===== src/rtl/mmio_button_port_pkg.sv =====
// mmio_button_port_pkg
// Shared constants for the MMIO button/output port: memory-mapped addresses
// and button bit indices. Used by the wrapper and the VGA controller.
package mmio_button_port_pkg;

    localparam int NUM_BTN = 5;

    // Button bit positions within btn_in / the status word.
    localparam int BTN_C = 0;
    localparam int BTN_L = 1;
    localparam int BTN_R = 2;
    localparam int BTN_U = 3;
    localparam int BTN_D = 4;

    localparam logic [31:0] ADDR_BTNC_DEF   = 32'd1000;
    localparam logic [31:0] ADDR_OUT_DEF    = 32'd2000;
    localparam logic [31:0] ADDR_BTNL_DEF   = 32'd3000;
    localparam logic [31:0] ADDR_BTNR_DEF   = 32'd4000;
    localparam logic [31:0] ADDR_BTNU_DEF   = 32'd5000;
    localparam logic [31:0] ADDR_BTND_DEF   = 32'd6000;
    localparam logic [31:0] ADDR_STATUS_DEF = 32'd7000;

endpackage


===== src/rtl/mmio_button_port_btn_edge_flag.sv =====
// btn_edge_flag
// One button: 2-flop synchronizer, previous-value flop, rising-edge detect
// and a sticky pending flag with a clear input.
// Ports:
//   clock     in   system clock
//   reset_n   in   async active-low reset
//   btn_i     in   debounced button, asynchronous to clock
//   clr_i     in   clear request (load from this button's address)
//   pending_o out  sticky press flag
module btn_edge_flag (
    input  logic clock,
    input  logic reset_n,
    input  logic btn_i,
    input  logic clr_i,
    output logic pending_o
);

    logic meta_q;
    logic sync_q;
    logic prev_q;
    logic pending_q;
    logic pending_d;
    logic rise;

    assign rise = sync_q & ~prev_q;

    // Set has priority: the load that clears returned the old value, so a
    // press landing on the same edge must survive.
    always_comb begin
        pending_d = pending_q;
        if (clr_i) begin
            pending_d = 1'b0;
        end
        if (rise) begin
            pending_d = 1'b1;
        end
    end

    always_ff @(posedge clock or negedge reset_n) begin
        if (!reset_n) begin
            meta_q    <= 1'b0;
            sync_q    <= 1'b0;
            prev_q    <= 1'b0;
            pending_q <= 1'b0;
        end else begin
            meta_q    <= btn_i;
            sync_q    <= meta_q;
            prev_q    <= sync_q;
            pending_q <= pending_d;
        end
    end

    assign pending_o = pending_q;

endmodule


===== src/rtl/mmio_button_port.sv =====
// mmio_button_port
// MMIO responder on the processor data-memory port. Loads from button
// addresses return clear-on-read press flags, the status address returns all
// flags without clearing, everything else passes through from data RAM.
// Stores to ADDR_OUT are captured with a one-cycle valid strobe and a count.
// Ports:
//   clock         in   system clock
//   reset_n       in   async active-low reset
//   btn_in[4:0]   in   debounced buttons {D,U,R,L,C}
//   address_dmem  in   processor data address
//   wren          in   processor store enable
//   data          in   processor store data
//   q_ram         in   data RAM read data
//   q_dmem        out  read data to processor
//   out_data      out  last word stored to ADDR_OUT
//   out_valid     out  one-cycle pulse after each store to ADDR_OUT
//   out_count     out  number of stores to ADDR_OUT (wraps)
module mmio_button_port
    import mmio_button_port_pkg::*;
#(
    parameter logic [31:0] ADDR_BTNC   = ADDR_BTNC_DEF,
    parameter logic [31:0] ADDR_OUT    = ADDR_OUT_DEF,
    parameter logic [31:0] ADDR_BTNL   = ADDR_BTNL_DEF,
    parameter logic [31:0] ADDR_BTNR   = ADDR_BTNR_DEF,
    parameter logic [31:0] ADDR_BTNU   = ADDR_BTNU_DEF,
    parameter logic [31:0] ADDR_BTND   = ADDR_BTND_DEF,
    parameter logic [31:0] ADDR_STATUS = ADDR_STATUS_DEF
) (
    input  logic               clock,
    input  logic               reset_n,
    input  logic [NUM_BTN-1:0] btn_in,
    input  logic [31:0]        address_dmem,
    input  logic               wren,
    input  logic [31:0]        data,
    input  logic [31:0]        q_ram,
    output logic [31:0]        q_dmem,
    output logic [31:0]        out_data,
    output logic               out_valid,
    output logic [15:0]        out_count
);

    logic [NUM_BTN-1:0] btn_hit;
    logic [NUM_BTN-1:0] btn_clr;
    logic [NUM_BTN-1:0] pending;
    logic               store_out;

    logic [31:0] out_data_q,  out_data_d;
    logic        out_valid_q, out_valid_d;
    logic [15:0] out_count_q, out_count_d;

    // Full 32-bit compare so nothing aliases on the low address bits.
    assign btn_hit[BTN_C] = (address_dmem == ADDR_BTNC);
    assign btn_hit[BTN_L] = (address_dmem == ADDR_BTNL);
    assign btn_hit[BTN_R] = (address_dmem == ADDR_BTNR);
    assign btn_hit[BTN_U] = (address_dmem == ADDR_BTNU);
    assign btn_hit[BTN_D] = (address_dmem == ADDR_BTND);

    // Only loads clear; stores to button addresses are ignored.
    assign btn_clr   = btn_hit & {NUM_BTN{~wren}};
    assign store_out = wren && (address_dmem == ADDR_OUT);

    for (genvar i = 0; i < NUM_BTN; i++) begin : g_btn
        btn_edge_flag u_flag (
            .clock     (clock),
            .reset_n   (reset_n),
            .btn_i     (btn_in[i]),
            .clr_i     (btn_clr[i]),
            .pending_o (pending[i])
        );
    end

    // btn_clr is at most one-hot, so OR-reducing the masked flags selects it.
    always_comb begin
        q_dmem = q_ram;
        if (|btn_clr) begin
            q_dmem = {31'b0, |(btn_clr & pending)};
        end else if (address_dmem == ADDR_STATUS) begin
            q_dmem = {{(32-NUM_BTN){1'b0}}, pending};
        end
    end

    always_comb begin
        out_data_d  = out_data_q;
        out_valid_d = 1'b0;
        out_count_d = out_count_q;
        if (store_out) begin
            out_data_d  = data;
            out_valid_d = 1'b1;
            out_count_d = out_count_q + 16'd1;
        end
    end

    always_ff @(posedge clock or negedge reset_n) begin
        if (!reset_n) begin
            out_data_q  <= '0;
            out_valid_q <= 1'b0;
            out_count_q <= '0;
        end else begin
            out_data_q  <= out_data_d;
            out_valid_q <= out_valid_d;
            out_count_q <= out_count_d;
        end
    end

    assign out_data  = out_data_q;
    assign out_valid = out_valid_q;
    assign out_count = out_count_q;

endmodule


===== config.mk =====
export PLATFORM = ihp-sg13g2
export DESIGN_NAME = mmio_button_port
export DESIGN_NICKNAME = d
export VERILOG_FILES = /design/src/rtl/mmio_button_port_pkg.sv /design/src/rtl/mmio_button_port_btn_edge_flag.sv /design/src/rtl/mmio_button_port.sv
export SDC_FILE = /design/constraint.sdc
export NUM_CORES = 1
export LEC_CHECK = 0
export BUFFER_PORTS_ARGS = -buffer_cell sg13g2_buf_2
export CAP_MARGIN = 30
export CORE_ASPECT_RATIO = 1.1
export CORE_MARGIN = 17
export CORE_UTILIZATION = 26
export DETAILED_ROUTE_END_ITERATION = 8
export GPL_TIMING_DRIVEN = 0
export MAX_ROUTING_LAYER = Metal4
export PLACE_DENSITY = 0.54
export SLEW_MARGIN = 5
export SYNTH_ARGS = -nofsm -noshare
export SYNTH_HDL_FRONTEND = slang
export SYNTH_SLANG_ARGS = --single-unit

===== constraint.sdc =====
create_clock -name clock -period 4.3 [get_ports clock]
set_input_delay 0.86 -clock clock [delete_from_list [all_inputs] [get_ports clock]]
set_output_delay 0.86 -clock clock [all_outputs]
set_load 0.01 [all_outputs]

# After elaboration in Yosys (flattened, before gate mapping)
# Cells that the tools add are included.
# op_classes
n_addsub	1
n_reduce_logical	8
n_eq_ne	7
n_bitwise	13
muxes	13
# op_table
cell	count
equality test 32 x 13 -> 1 bit, second input constant	3
equality test 32 x 12 -> 1 bit, second input constant	2
2-to-1 mux 32 bit	2
equality test 32 x 10 -> 1 bit, second input constant	1
equality test 32 x 11 -> 1 bit, second input constant	1
adder 16 x 1 -> 16 bit, second input constant	1
2-to-1 mux 1 bit	11
bitwise AND 5 bit	2
nonzero test 2 bit	5
OR reduction 5 bit	2
inverter 1 bit	6
bitwise AND 1 bit	5
logical AND 1 bit	1
# word_totals
wordCells	65
reg_bits	69
inputBits	104
output_inout_bits	81

# Longest topological paths before layout
# Gate-level depths: netlist (run 1).
# depth
word_depth	5
mapped_depth	7
ltp_nobuf	6

# By module
# Synthesis (run 1) repeated with hierarchy kept, for this count alone.
# hier_totals
cells_unflattened	275
area_unflattened_um2	5707.9
# by_module_without_submodules
module	area_each_um2	cells_per_inst	n_inst	seq_area_each_um2
mmio_button_port	4601.1	240	1	2400.5
btn_edge_flag	221.4	7	5	196.0

# Worst setup path before layout (run 1)
# OpenSTA, ideal clock, no wires.
# synth_path
path_kind	input to output
startpoint	in address_dmem[14]
endpoint	out q_dmem[11]
setup_slack_ps	1580
required_ps	3440
arrival_ps	1860
path_buffers	1
path_stages	7
cell_sequence	nor3_2 nand4_1 nor4_2 a221oi_1 a21oi_2 buf_8 nor2b_1
# synth_between
elab_chain_len	4
elab_cells_between_ends	10
classes_between	eq/ne: 6; mux: 2; bitwise: 1; reduce/logical: 1
# synth_lines
element	line	text
from (decl)	mmio_button_port.sv:32	input logic [31:0] address_dmem,
equality test 32 x 10 -> 1 bit, or another cell as far along	mmio_button_port.sv:52	assign btn_hit[BTN_C] = (address_dmem == ADDR_BTNC);
bitwise AND 5 bit	mmio_button_port.sv:59	assign btn_clr = btn_hit & {NUM_BTN{~wren}};
OR reduction 5 bit	mmio_button_port.sv:75	if (|btn_clr) begin
2-to-1 mux 32 bit *	mmio_button_port.sv:75	
to (decl)	mmio_button_port.sv:36	output logic [31:0] q_dmem,
# Mark *: on every way between the ends. The rest lies on a longest branch, timed or not.

# Final worst setup path (run 1)
# layout_path
startpoint	in address_dmem[1]
endpoint	out q_dmem[18]
# The elaborated chain is that of the path after synthesis.

==> results by group, run 1 <==
STA
  • RSZ-0062 raised after global routing: false
  • Final worst setup slack: around 920 ps
  • Slew @ Worst Pin: between 300 and 400 ps
  • Maximum clock frequency: between 200 and 300 MHz
  • Setup TNS: 0 ps
  • Final Max Slew Viols: 0
  • Tmin final: between 3000 and 4000 ps
  • Slew HR: 0.859
  • Fin crit share: 0.786
  • Setup Skew: ~3.7 ps
  • Max-fanout violation count: 1
  • Final Hold Violating Endpoints: 0
  • Final setup violation count: 0

Clocking
  • CTS clk-pin slew, worst paths: 30 ps
  • Setup bufs post-CTS: 0
  • Root buf cell: buf_8
  • Post-CTS Hold Buffers: 0
  • Cts bufs inserted: 17
  • CTS Sinks: 69
  • Skew-Pair Late Insertion Delay: 290 ps
  • CTS resizes: 0
  • H-tree levels: 4
  • TritonCTS clock tree: built
  • Clock Tree Buf Depth: 2

Global routing
  • First-pass GRT wire length: between 20000 and 25000 um
  • GR Util All Layers: 0.0804
  • Largest net degree at the start of global routing: 17
  • Vias in the first global route: between 2000 and 3000
  • Initial antenna violation count: 0
  • GRT Residual Overflow: 0

Power
  • Power density over the cells: around 210 nW/um2
  • Leakage: a little under 0.9 uW
  • Final Total Pwr: around 1700 uW
  • Worst vdd ir: 14.2 mV

Yosys
  • Synth area leader: dfrbpq_1
  • Post-Syn Nets: 368
  • Area share of the largest cell type after synthesis: 0.595
  • Top cells by area, synth: dfrbpq_1 (60%), mux2_1 (11%), nor2b_1 (5.3%)
  • Most instantiated cells after synthesis: dfrbpq_1 (69), mux2_1 (36), nor2b_1 (33)
  • Yosys cell types: 29
  • Post-Synthesis Cells: roughly 260
  • Synthesized area: 5680 um2
  • Top-count cell post-synth: dfrbpq_1
  • Yosys warnings: 1
  • Yosys reg bits: 69
  • Post-Syn Area per Cell: ~22 um2
  • Ys flop type: dfrbpq_1
  • Seq/Total Area, Yosys: 0.595

Critical path
  • R2r setup slk: about 3100 ps
  • CP Max Fanout: 8
  • Worst r2r dst: out_count[15]
  • Crit start category: primary input
  • Data required time of the worst path: 3440 ps
  • Critical-path top delay cell: nand4_1
  • Reg2Reg Depth: 6
  • CP Capture Type: output port
  • R2r startpoint: out_count[6]
  • Worst Path Arrival: 2520 ps
  • Max incr delay on CP: ~300 ps
  • CP endpoint: q_dmem[18]
  • CP Cell Sequence: buf_2, nor2_1, nand4_1, or3_1, buf_2, buf_1, a21oi_2, buf_1, buf_8, buf_1, nor2b_1, buf_2
  • Setup CP Type: in -> out
  • Launch point of the worst path: address_dmem[1]

Layout
  • # diodes: 0
  • Filler instances: 1334
  • Share of cells above drive strength 1: 0.438
  • P&R area growth vs syn: 46.2%
  • Final nets: approximately 590
  • Multi-input gate area: between 2000 and 2500 um2
  • Post-route insts no fill: about 500
  • Seq. cell area: ~3400 um2

Die
  • Core area: between 20000 and 25000 um2
  • Well Taps: 0
  • Site row count: 40
  • Starting Density: 0.267
  • Die Ht: approximately 190 um
  • # IOs: about 190
  • Die Width: roughly 170 um
  • Die area: about 33000 um2

Routing
  • DRC viols: 0
  • Routed wire per std cell: roughly 28 um
  • Iter 0 DRT Violations: between 100 and 150
  • Metal4 WL: just over 100 um
  • Metal3 wire len: around 7800 um
  • Metal2 WL: around 6300 um
  • Post-Route WL: 14100 um
  • Post-DR vias/cell: 5.25
  • Via count: 2602
  • TritonRoute pass-1 iters: 4
  • Post-route ant nets: 0

Place
  • Placed cell count: between 400 and 500
  • Place WS: between 900 and 1000 ps
  • # port buffers: 184
  • Dpl hpwl: 11900 um
  • Routability cong.: 0.716

Run status
  • Violated checks: max-fanout violations
  • Outcome: finished with violations

Hold path
  • Worst hold path type: reg -> reg

Flow run
  • Max-cap viol count: 0
metrics by stage:
stage / hold WS [ps] / instance area (um2) / util
after global routing: 193 / 8300 / 0.391
after detailed placement: 184 / 7490 / 0.352
after floorplan: 184 / 5680 / -
final: 191 / 8300 / 0.391
after CTS: 187 / 8300 / 0.390
after global placement: 186 / 7350 / 0.346
flip-flops by register name, summed over array words and instances, names as in the netlist:
name                    flops
g_btn.u_flag.prev_q         5
g_btn.u_flag.pending_o      5
g_btn.u_flag.sync_q         5
g_btn.u_flag.meta_q         5
out_data                   32
out_valid                   1
out_count                  16
power by group:
part	switching [uW]	internal (uW)	total (uW)
sequential	0.979	858	859
clock	224	563	788
combinational	34.8	42.3	77.1
total	260	1460	1720
cell families after synthesis:
| logic type | Yosys count | synth area share |
|---|---|---|
| mux | 36 | 0.115 |
| buf+inv | 21 | 0.0323 |
| xor+xnor | 16 | 0.0409 |
| compound gates | 19 | 0.0335 |
| flops | 69 | 0.595 |
| simple gates | 103 | 0.183 |
how the worst min path moves through the flow:
stage,startpoint,end,slack (ps),cells after the start
final,g_btn[2].u_flag.meta_q,g_btn[2].u_flag.sync_q,190,0
after global routing,g_btn[3].u_flag.meta_q,g_btn[3].u_flag.sync_q,190,0
after CTS,g_btn[1].u_flag.sync_q,g_btn[1].u_flag.prev_q,190,0
after detailed placement,g_btn[2].u_flag.meta_q,g_btn[2].u_flag.sync_q,180,0
after global placement,g_btn[3].u_flag.meta_q,g_btn[3].u_flag.sync_q,190,0
after floorplan,g_btn[0].u_flag.meta_q,g_btn[0].u_flag.sync_q,180,0
final cells by class:
type / count / area share
Buffer: 7 / 0.0129
Clock buffer: 17 / 0.0902
Clock inverter: 11 / 0.00721
Inverter: 14 / 0.00918
Multi-Input combinational cell: 174 / 0.255
Sequential cell: 69 / 0.407
Timing Repair Buffer: 204 / 0.218
metal layers:
layer / up-vias / GRT usage / part of all wire
Metal1: 1418 / - / -
Metal2: 1160 / 0.124 / 0.44
Metal3: 24 / 0.109 / 0.55
Metal4: 0 / 0 / 0.0073
Metal5: - / - / 0
critical path: cells and delay by family:
kind                   cells  cell delay [ps]
AO/OA/AOI/OAI              1              100
buffers and inverters      7              880
AND/OR/NAND/NOR            4              670
cell usage in the layout, fill, tap and decap left out, drive strengths merged:
cell | synthesis | layout
or4 | 2 | 2
inv | 14 | 25
xnor2 | 14 | 14
a21oi | 2 | 2
mux2 | 36 | 36
nor2 | 10 | 10
nand2 | 10 | 10
nor2b | 33 | 33
nand2b | 8 | 8
nor3 | 6 | 6
or2 | 2 | 2
nor4 | 6 | 6
and3 | 1 | 1
nand4 | 8 | 8
nand3 | 7 | 7
nand3b | 1 | 1
or3 | 4 | 4
a22oi | 1 | 1
and2 | 3 | 3
dfrbpq | 69 | 69
o21ai | 14 | 14
and4 | 2 | 2
xor2 | 2 | 2
a221oi | 2 | 2
buf | 7 | 228
Power figures use the tool's default switching activity.
==> run 2: changes to the inputs <==
ABC_AREA = 1   (was default)
PLACE_DENSITY = 0.56   (was 0.54)
clock period = 3 ns   (was 4.3 ns; I/O delays follow)
==> run 2 against run 1 <==
The run still ends with max-fanout violations unresolved. Via count increased by 7.0%. Non-clock buffer count grew 7. Global-route usage shrank 0.11 points. Sequential power up 43%. Critical path type unchanged. Worst hold slack worse by 1.0 ps.
==> results by group, run 2 <==
Run status
  • Outcome: finished with violations
  • Violated checks: max-fanout violations

Yosys
  • Yosys reg bits: 69
  • Top-count cell post-synth: dfrbpq_1
  • Top cells by area, synth: dfrbpq_1 (59%), mux2_1 (10%), nor2_1 (7.0%)
  • Most instantiated cells after synthesis: dfrbpq_1 (69), nor2_1 (56), nand2_1 (42)
  • Post-Synthesis Cells: 317
  • Synth area leader: dfrbpq_1
  • Post-Syn Nets: between 400 and 500
  • Post-Syn Area per Cell: approximately 18 um2
  • Yosys warnings: 1
  • Seq/Total Area, Yosys: 0.586
  • Ys flop type: dfrbpq_1
  • Synthesized area: 5770 um2
  • Area share of the largest cell type after synthesis: 0.586
  • Yosys cell types: 25

Layout
  • # diodes: 0
  • Commonest cells after routing, fill and taps aside: buf_2 (191), dfrbpq_1 (69), nor2_1 (56)
  • Largest register FFs: 32
  • P&R area growth vs syn: 45.8%
  • Final nets: around 650
  • Seq. cell area: ~3400 um2
  • Multi-input gate area: 2130 um2
  • Commonest non-fill, non-tap cell in the layout: buf_2
  • Filler instances: around 1300
  • Share of cells above drive strength 1: 0.399

STA
  • Final setup violation count: 0
  • Maximum clock frequency: 373 MHz
  • Max-fanout violation count: 1
  • Final Hold Violating Endpoints: 0
  • Tmin final: ~2700 ps
  • Setup Skew: between 5 and 6 ps
  • Final Max Slew Viols: 0
  • Setup TNS: 0 ps
  • Hold WS: 190 ps
  • Slew HR: 0.837
  • RSZ-0062 raised after global routing: false
  • Fin crit share: 0.893
  • Slew @ Worst Pin: 410 ps

Hold path
  • Worst hold path type: reg -> reg
  • Hold endpoint: g_btn[0].u_flag.sync_q
  • Min-delay src: g_btn[0].u_flag.meta_q
  • Hold path cells: 0

Place
  • Dpl hpwl: ~12000 um
  • Routability cong.: ~0.7
  • # port buffers: 184

Die
  • Core area: around 21000 um2
  • Well Taps: 0
  • # IOs: about 190
  • Die Width: 176 um
  • Die area: ~33000 um2
  • Die Ht: around 190 um
  • Starting Density: 0.269
  • Site row count: 40

Global routing
  • Largest net degree at the start of global routing: 17
  • Vias in the first global route: approximately 3100
  • GRT Residual Overflow: 0
  • Initial antenna violation count: 0
  • First-pass GRT wire length: 21400 um
  • GR Util All Layers: 0.0793

Clocking
  • H-tree levels: 4
  • Post-CTS Hold Buffers: 0
  • Cts bufs inserted: 17
  • CTS Sinks: 69
  • TritonCTS clock tree: built
  • CTS resizes: 0
  • Skew-Pair Late Insertion Delay: 290 ps
  • CTS clk-pin slew, worst paths: 30 ps
  • Root buf cell: buf_8
  • Setup bufs post-CTS: 0
  • Clock Tree Buf Depth: 2

Routing
  • Routed wire per std cell: about 26 um
  • DRC viols: 0
  • Post-Route WL: around 14000 um
  • Via count: between 2000 and 3000
  • Post-route ant nets: 0
  • Iter 0 DRT Violations: 55
  • TritonRoute pass-1 iters: 4
  • Post-DR vias/cell: 5.05

Power
  • Power density over the cells: just under 300 nW/um2
  • Leakage: a little under 0.9 uW
  • Worst vdd ir: ~6.9 mV

Critical path
  • Top cell family by delay on the critical path: simple AND/OR/NAND/NOR gates
  • Reg2Reg Depth: 8
  • CP Cell Sequence: buf_2, nor2_1, nand2_1, nor2_1, nand2_1, nor4_1, nand2_1, buf_1, buf_1, buf_1, buf_1, a21oi_1, nor2_1, buf_2
  • Crit start category: primary input
  • Worst r2r dst: out_count[14]
  • Data required time of the worst path: 2400 ps
  • Top cell by count, worst path: buf_1
  • Critical-path top delay cell: nor4_1
  • R2r setup slk: between 1000 and 1500 ps
  • Setup CP Type: in -> out
  • CP Capture Type: output port
  • Worst Path Arrival: 2080 ps
  • Max incr delay on CP: 240 ps
  • WP buf/inv: 6
  • R2r startpoint: out_count[1]
  • CP Max Fanout: 8

Flow run
  • Max-cap viol count: 0
## run 2: changes by cell type in the layout (fill, tap and decap cells not counted), moves of 7 or more
cell     delta
a21oi_1     +7
nand2_1    +32
o21ai_1     -8
nor2b_1    -27
nor2_1     +46
inv_1      +13
buf_1       +7
## run 2: power by group
group          switching, uW  total, uW  internal, uW
clock                    317       1120           807
sequential              1.38       1230          1230
combinational           49.8        108          57.7
total                    368       2460          2090
## run 2: cell families after synthesis
group	count (synthesis)	share of synthesized area
AND/OR/NAND/NOR	149	0.215
multiplexers	32	0.101
buffers and inverters	40	0.0441
AO/OA/AOI/OAI	15	0.0242
XOR/XNOR	12	0.0302
flip-flops	69	0.586
## run 2: worst max path at each step
stage / startpoint / to / slack (ps) / cells past startpoint
final: address_dmem[23] / q_dmem[4] / 320 / 14
after CTS: address_dmem[30] / q_dmem[4] / 290 / 14
after detailed placement: address_dmem[30] / q_dmem[4] / 290 / 14
after floorplan: address_dmem[22] / q_dmem[10] / 870 / 12
after global placement: address_dmem[23] / q_dmem[7] / 450 / 14
after global routing: address_dmem[18] / q_dmem[4] / 130 / 14
## run 2: through the flow
stage | cells | area, um2 | util | worst slack (ps) | total power (uW)
floorplan | 317 | 5770 | - | 865 | 1270
global placement | 501 | 7440 | 0.347 | 453 | 1340
detailed placement | 523 | 7600 | 0.355 | 293 | 1350
CTS | 551 | 8400 | 0.393 | 291 | 2490
global route | 551 | 8400 | 0.393 | 128 | 2530
finish | 551 | 8400 | 0.393 | 321 | 2460
## run 2: cell type report
| class | count | share of cell area |
|---|---|---|
| multi-input cells | 208 | 0.254 |
| inverters | 28 | 0.0184 |
| flip-flops and latches | 69 | 0.402 |
| repair buffers | 206 | 0.218 |
| clock buffers | 17 | 0.0892 |
| plain buffers | 12 | 0.0119 |
| clock inverters | 11 | 0.00712 |
## run 2: layer usage
metal   vias to the layer above  track usage  wire, um
Metal5                        -            -         0
Metal4                        0            0        87
Metal3                       21        0.102      7140
Metal2                     1220        0.129      7050
Metal1                     1542            -         -
## run 2: worst register-to-register path, delay by kind of cell, from the launching register on
| family | cells | stage delay, ps |
|---|---|---|
| DFF | 1 | 230 |
| xor gates and xnor gates | 1 | 120 |
| and+or+nand+nor | 7 | 1090 |
==> run 3: changes to the inputs <==
CTS_BUF_LIST = sg13g2_buf_8   (was default)
RECOVER_POWER = 50   (was default)
==> run 3 against run 2 <==
The flow still finishes with violations (max-fanout violations). Sequential cell count did not move. First-iteration DRC count increased by 42%. Count of clock-buffer cells in the layout did not move. Power down 18%. Highest routed layer unchanged. Non-clock buffer count stayed put. Routed wire length up 0.29%. Register-to-register slack improved by 20 ps. Sequential share of layout area up 2.2 points. Sequential power barely moved. Combinational power is essentially flat. Die area unchanged.
==> results by group, run 3 (synthesis gave the netlist of run 2 again) <==
Run status
  • Outcome: finished with violations
  • Violated checks: max-fanout violations

Critical path
  • CP Cell Sequence: buf_2, nor2_1, nand2_1, nor2_1, nand2_1, nor4_1, nand3_1, inv_1, nor2_1, nand3_1, buf_2, buf_2, buf_1, nor2_1, buf_2
  • CP Max Fanout: 8
  • CP Capture Type: output port
  • R2r setup slk: roughly 1500 ps
  • R2r startpoint: out_count[1]
  • Top cell family by delay on the critical path: simple AND/OR/NAND/NOR gates
  • WP buf/inv: 6
  • Crit start category: primary input
  • Worst Path Arrival: approximately 2100 ps
  • Reg2Reg Depth: 8
  • Setup CP Type: in -> out
  • Worst r2r dst: out_count[14]
  • Critical-path top delay cell: nor4_1
  • Data required time of the worst path: between 2000 and 2500 ps
  • Max incr delay on CP: about 240 ps

Global routing
  • First-pass GRT wire length: around 21000 um
  • GRT Residual Overflow: 0
  • Vias in the first global route: between 3000 and 4000
  • GR Util All Layers: 0.0797
  • Most Crowded Layer GR: Metal2
  • Grt Metal2 use: 0.131
  • Metal3 GRT Util: 0.102
  • Initial antenna violation count: 0
  • Largest net degree at the start of global routing: 17
  • Grt Metal4 use: 0

Place
  • Dpl hpwl: between 10000 and 15000 um
  • Placed Area: approximately 7600 um2
  • # port buffers: around 180
  • Routability cong.: roughly 0.7

Routing
  • DRC viols: 0
  • Post-Route WL: roughly 14000 um
  • TritonRoute pass-1 iters: 4
  • Via count: roughly 2800
  • Post-DR vias/cell: ~5.0
  • Iter 0 DRT Violations: 78
  • Post-route ant nets: 0
  • Metal3 wire len: approximately 7200 um
  • Metal4 WL: around 130 um
  • Metal2 WL: around 7000 um
  • Routed wire per std cell: between 20 and 30 um

Clocking
  • CTS Sinks: approximately 70
  • Cts bufs inserted: 17
  • Post-CTS Hold Buffers: 0
  • CTS resizes: 0
  • H-tree levels: 4
  • Skew-Pair Late Insertion Delay: ~220 ps
  • Setup bufs post-CTS: 0
  • CTS clk-pin slew, worst paths: 30 ps
  • TritonCTS clock tree: built
  • Root buf cell: buf_8
  • Clock Tree Buf Depth: 2

Hold path
  • Hold path cells: 0
  • Worst hold path type: reg -> reg
  • Hold endpoint: g_btn[0].u_flag.sync_q
  • Min-delay src: g_btn[0].u_flag.meta_q

Power
  • Sequential share of power: 0.612
  • Logic pwr share: 0.053
  • Worst vdd ir: approximately 4.1 mV
  • Sw Pwr: slightly above 300 uW
  • Switching share of power: 0.150
  • Int Pwr: 1710 uW
  • Final Total Pwr: just over 2000 uW
  • Leakage: ~0.89 uW
  • Clk network pwr share: 0.335
  • Power density over the cells: 253 nW/um2

STA
  • Tmin final: approximately 2700 ps
  • Fin crit share: 0.895
  • Slew @ Worst Pin: between 400 and 500 ps
  • Max-fanout violation count: 1
  • Maximum clock frequency: approximately 370 MHz
  • Setup TNS: 0 ps
  • Slew HR: 0.837
  • Setup Skew: around 5.6 ps
  • RSZ-0062 raised after global routing: false
  • Final Hold Violating Endpoints: 0
  • Final Max Slew Viols: 0
  • Final setup violation count: 0

Layout
  • P&R area growth vs syn: 38.3%
  • Commonest cells after routing, fill and taps aside: buf_2 (145), buf_1 (73), dfrbpq_1 (69)
  • Fin area: ~8000 um2
  • Largest register FFs: 32
  • Commonest non-fill, non-tap cell in the layout: buf_2
  • Share of cells above drive strength 1: 0.316
  • Final nets: 646
  • # diodes: 0

Die
  • Starting Density: 0.269
  • Die Ht: approximately 190 um
  • Die Width: roughly 180 um
  • # IOs: between 150 and 200
  • Die area: about 33000 um2
  • Core area: 21400 um2
  • Site row count: 40
  • Well Taps: 0

Flow run
  • Max-cap viol count: 0
==> run 3: power groups by stage <==
stage                     Sequential, uW  Clock, uW  Combinational, uW
after global placement              1240          0                101
after CTS                           1230        693                108
after detailed placement            1240          0                108
final                               1230        675                107
after floorplan                     1240          0               26.4
after global routing                1230        734                117
==> run 3: worst max-delay path by stage <==
stage                     startpoint  slack, ps  depth (start not counted)          to
floorplan           address_dmem[22]        870                         12  q_dmem[10]
global placement    address_dmem[23]        450                         14   q_dmem[7]
detailed placement  address_dmem[30]        290                         14   q_dmem[4]
CTS                 address_dmem[30]        290                         14   q_dmem[4]
global route        address_dmem[18]        130                         14   q_dmem[4]
finish              address_dmem[30]        310                         15   q_dmem[7]
==> run 3: per-stage QoR <==
step                      worst slack (ps)  utilization  instances  hold WS (ps)
final                                  315        0.372        551           191
after global routing                   128        0.372        551           194
after CTS                              291        0.376        551           190
after detailed placement               293        0.355        523           184
after global placement                 453        0.347        501           185
after floorplan                        865            -        317           184
==> run 3: area by class of cell <==
cell class                      count  area, um2
Timing Repair Buffer              206       1750
Multi-Input combinational cell    208       2130
Buffer                             12       99.8
Inverter                           28        154
Clock inverter                     11       59.9
Sequential cell                    69       3380
Clock buffer                       17        401
Fill cell                        1367      13400
==> run 3: worst reg2reg max path: cells and delay by family, from the launching register on <==
family,cells,stage delay (ps)
flip-flops,1,230
XOR/XNOR,1,120
AND/OR/NAND/NOR,7,1070
==> run 3: metal layers <==
metal,share of wire,vias up
Metal5,0,-
Metal4,0.0087,0
Metal3,0.50,21
Metal2,0.49,1214
Metal1,-,1540
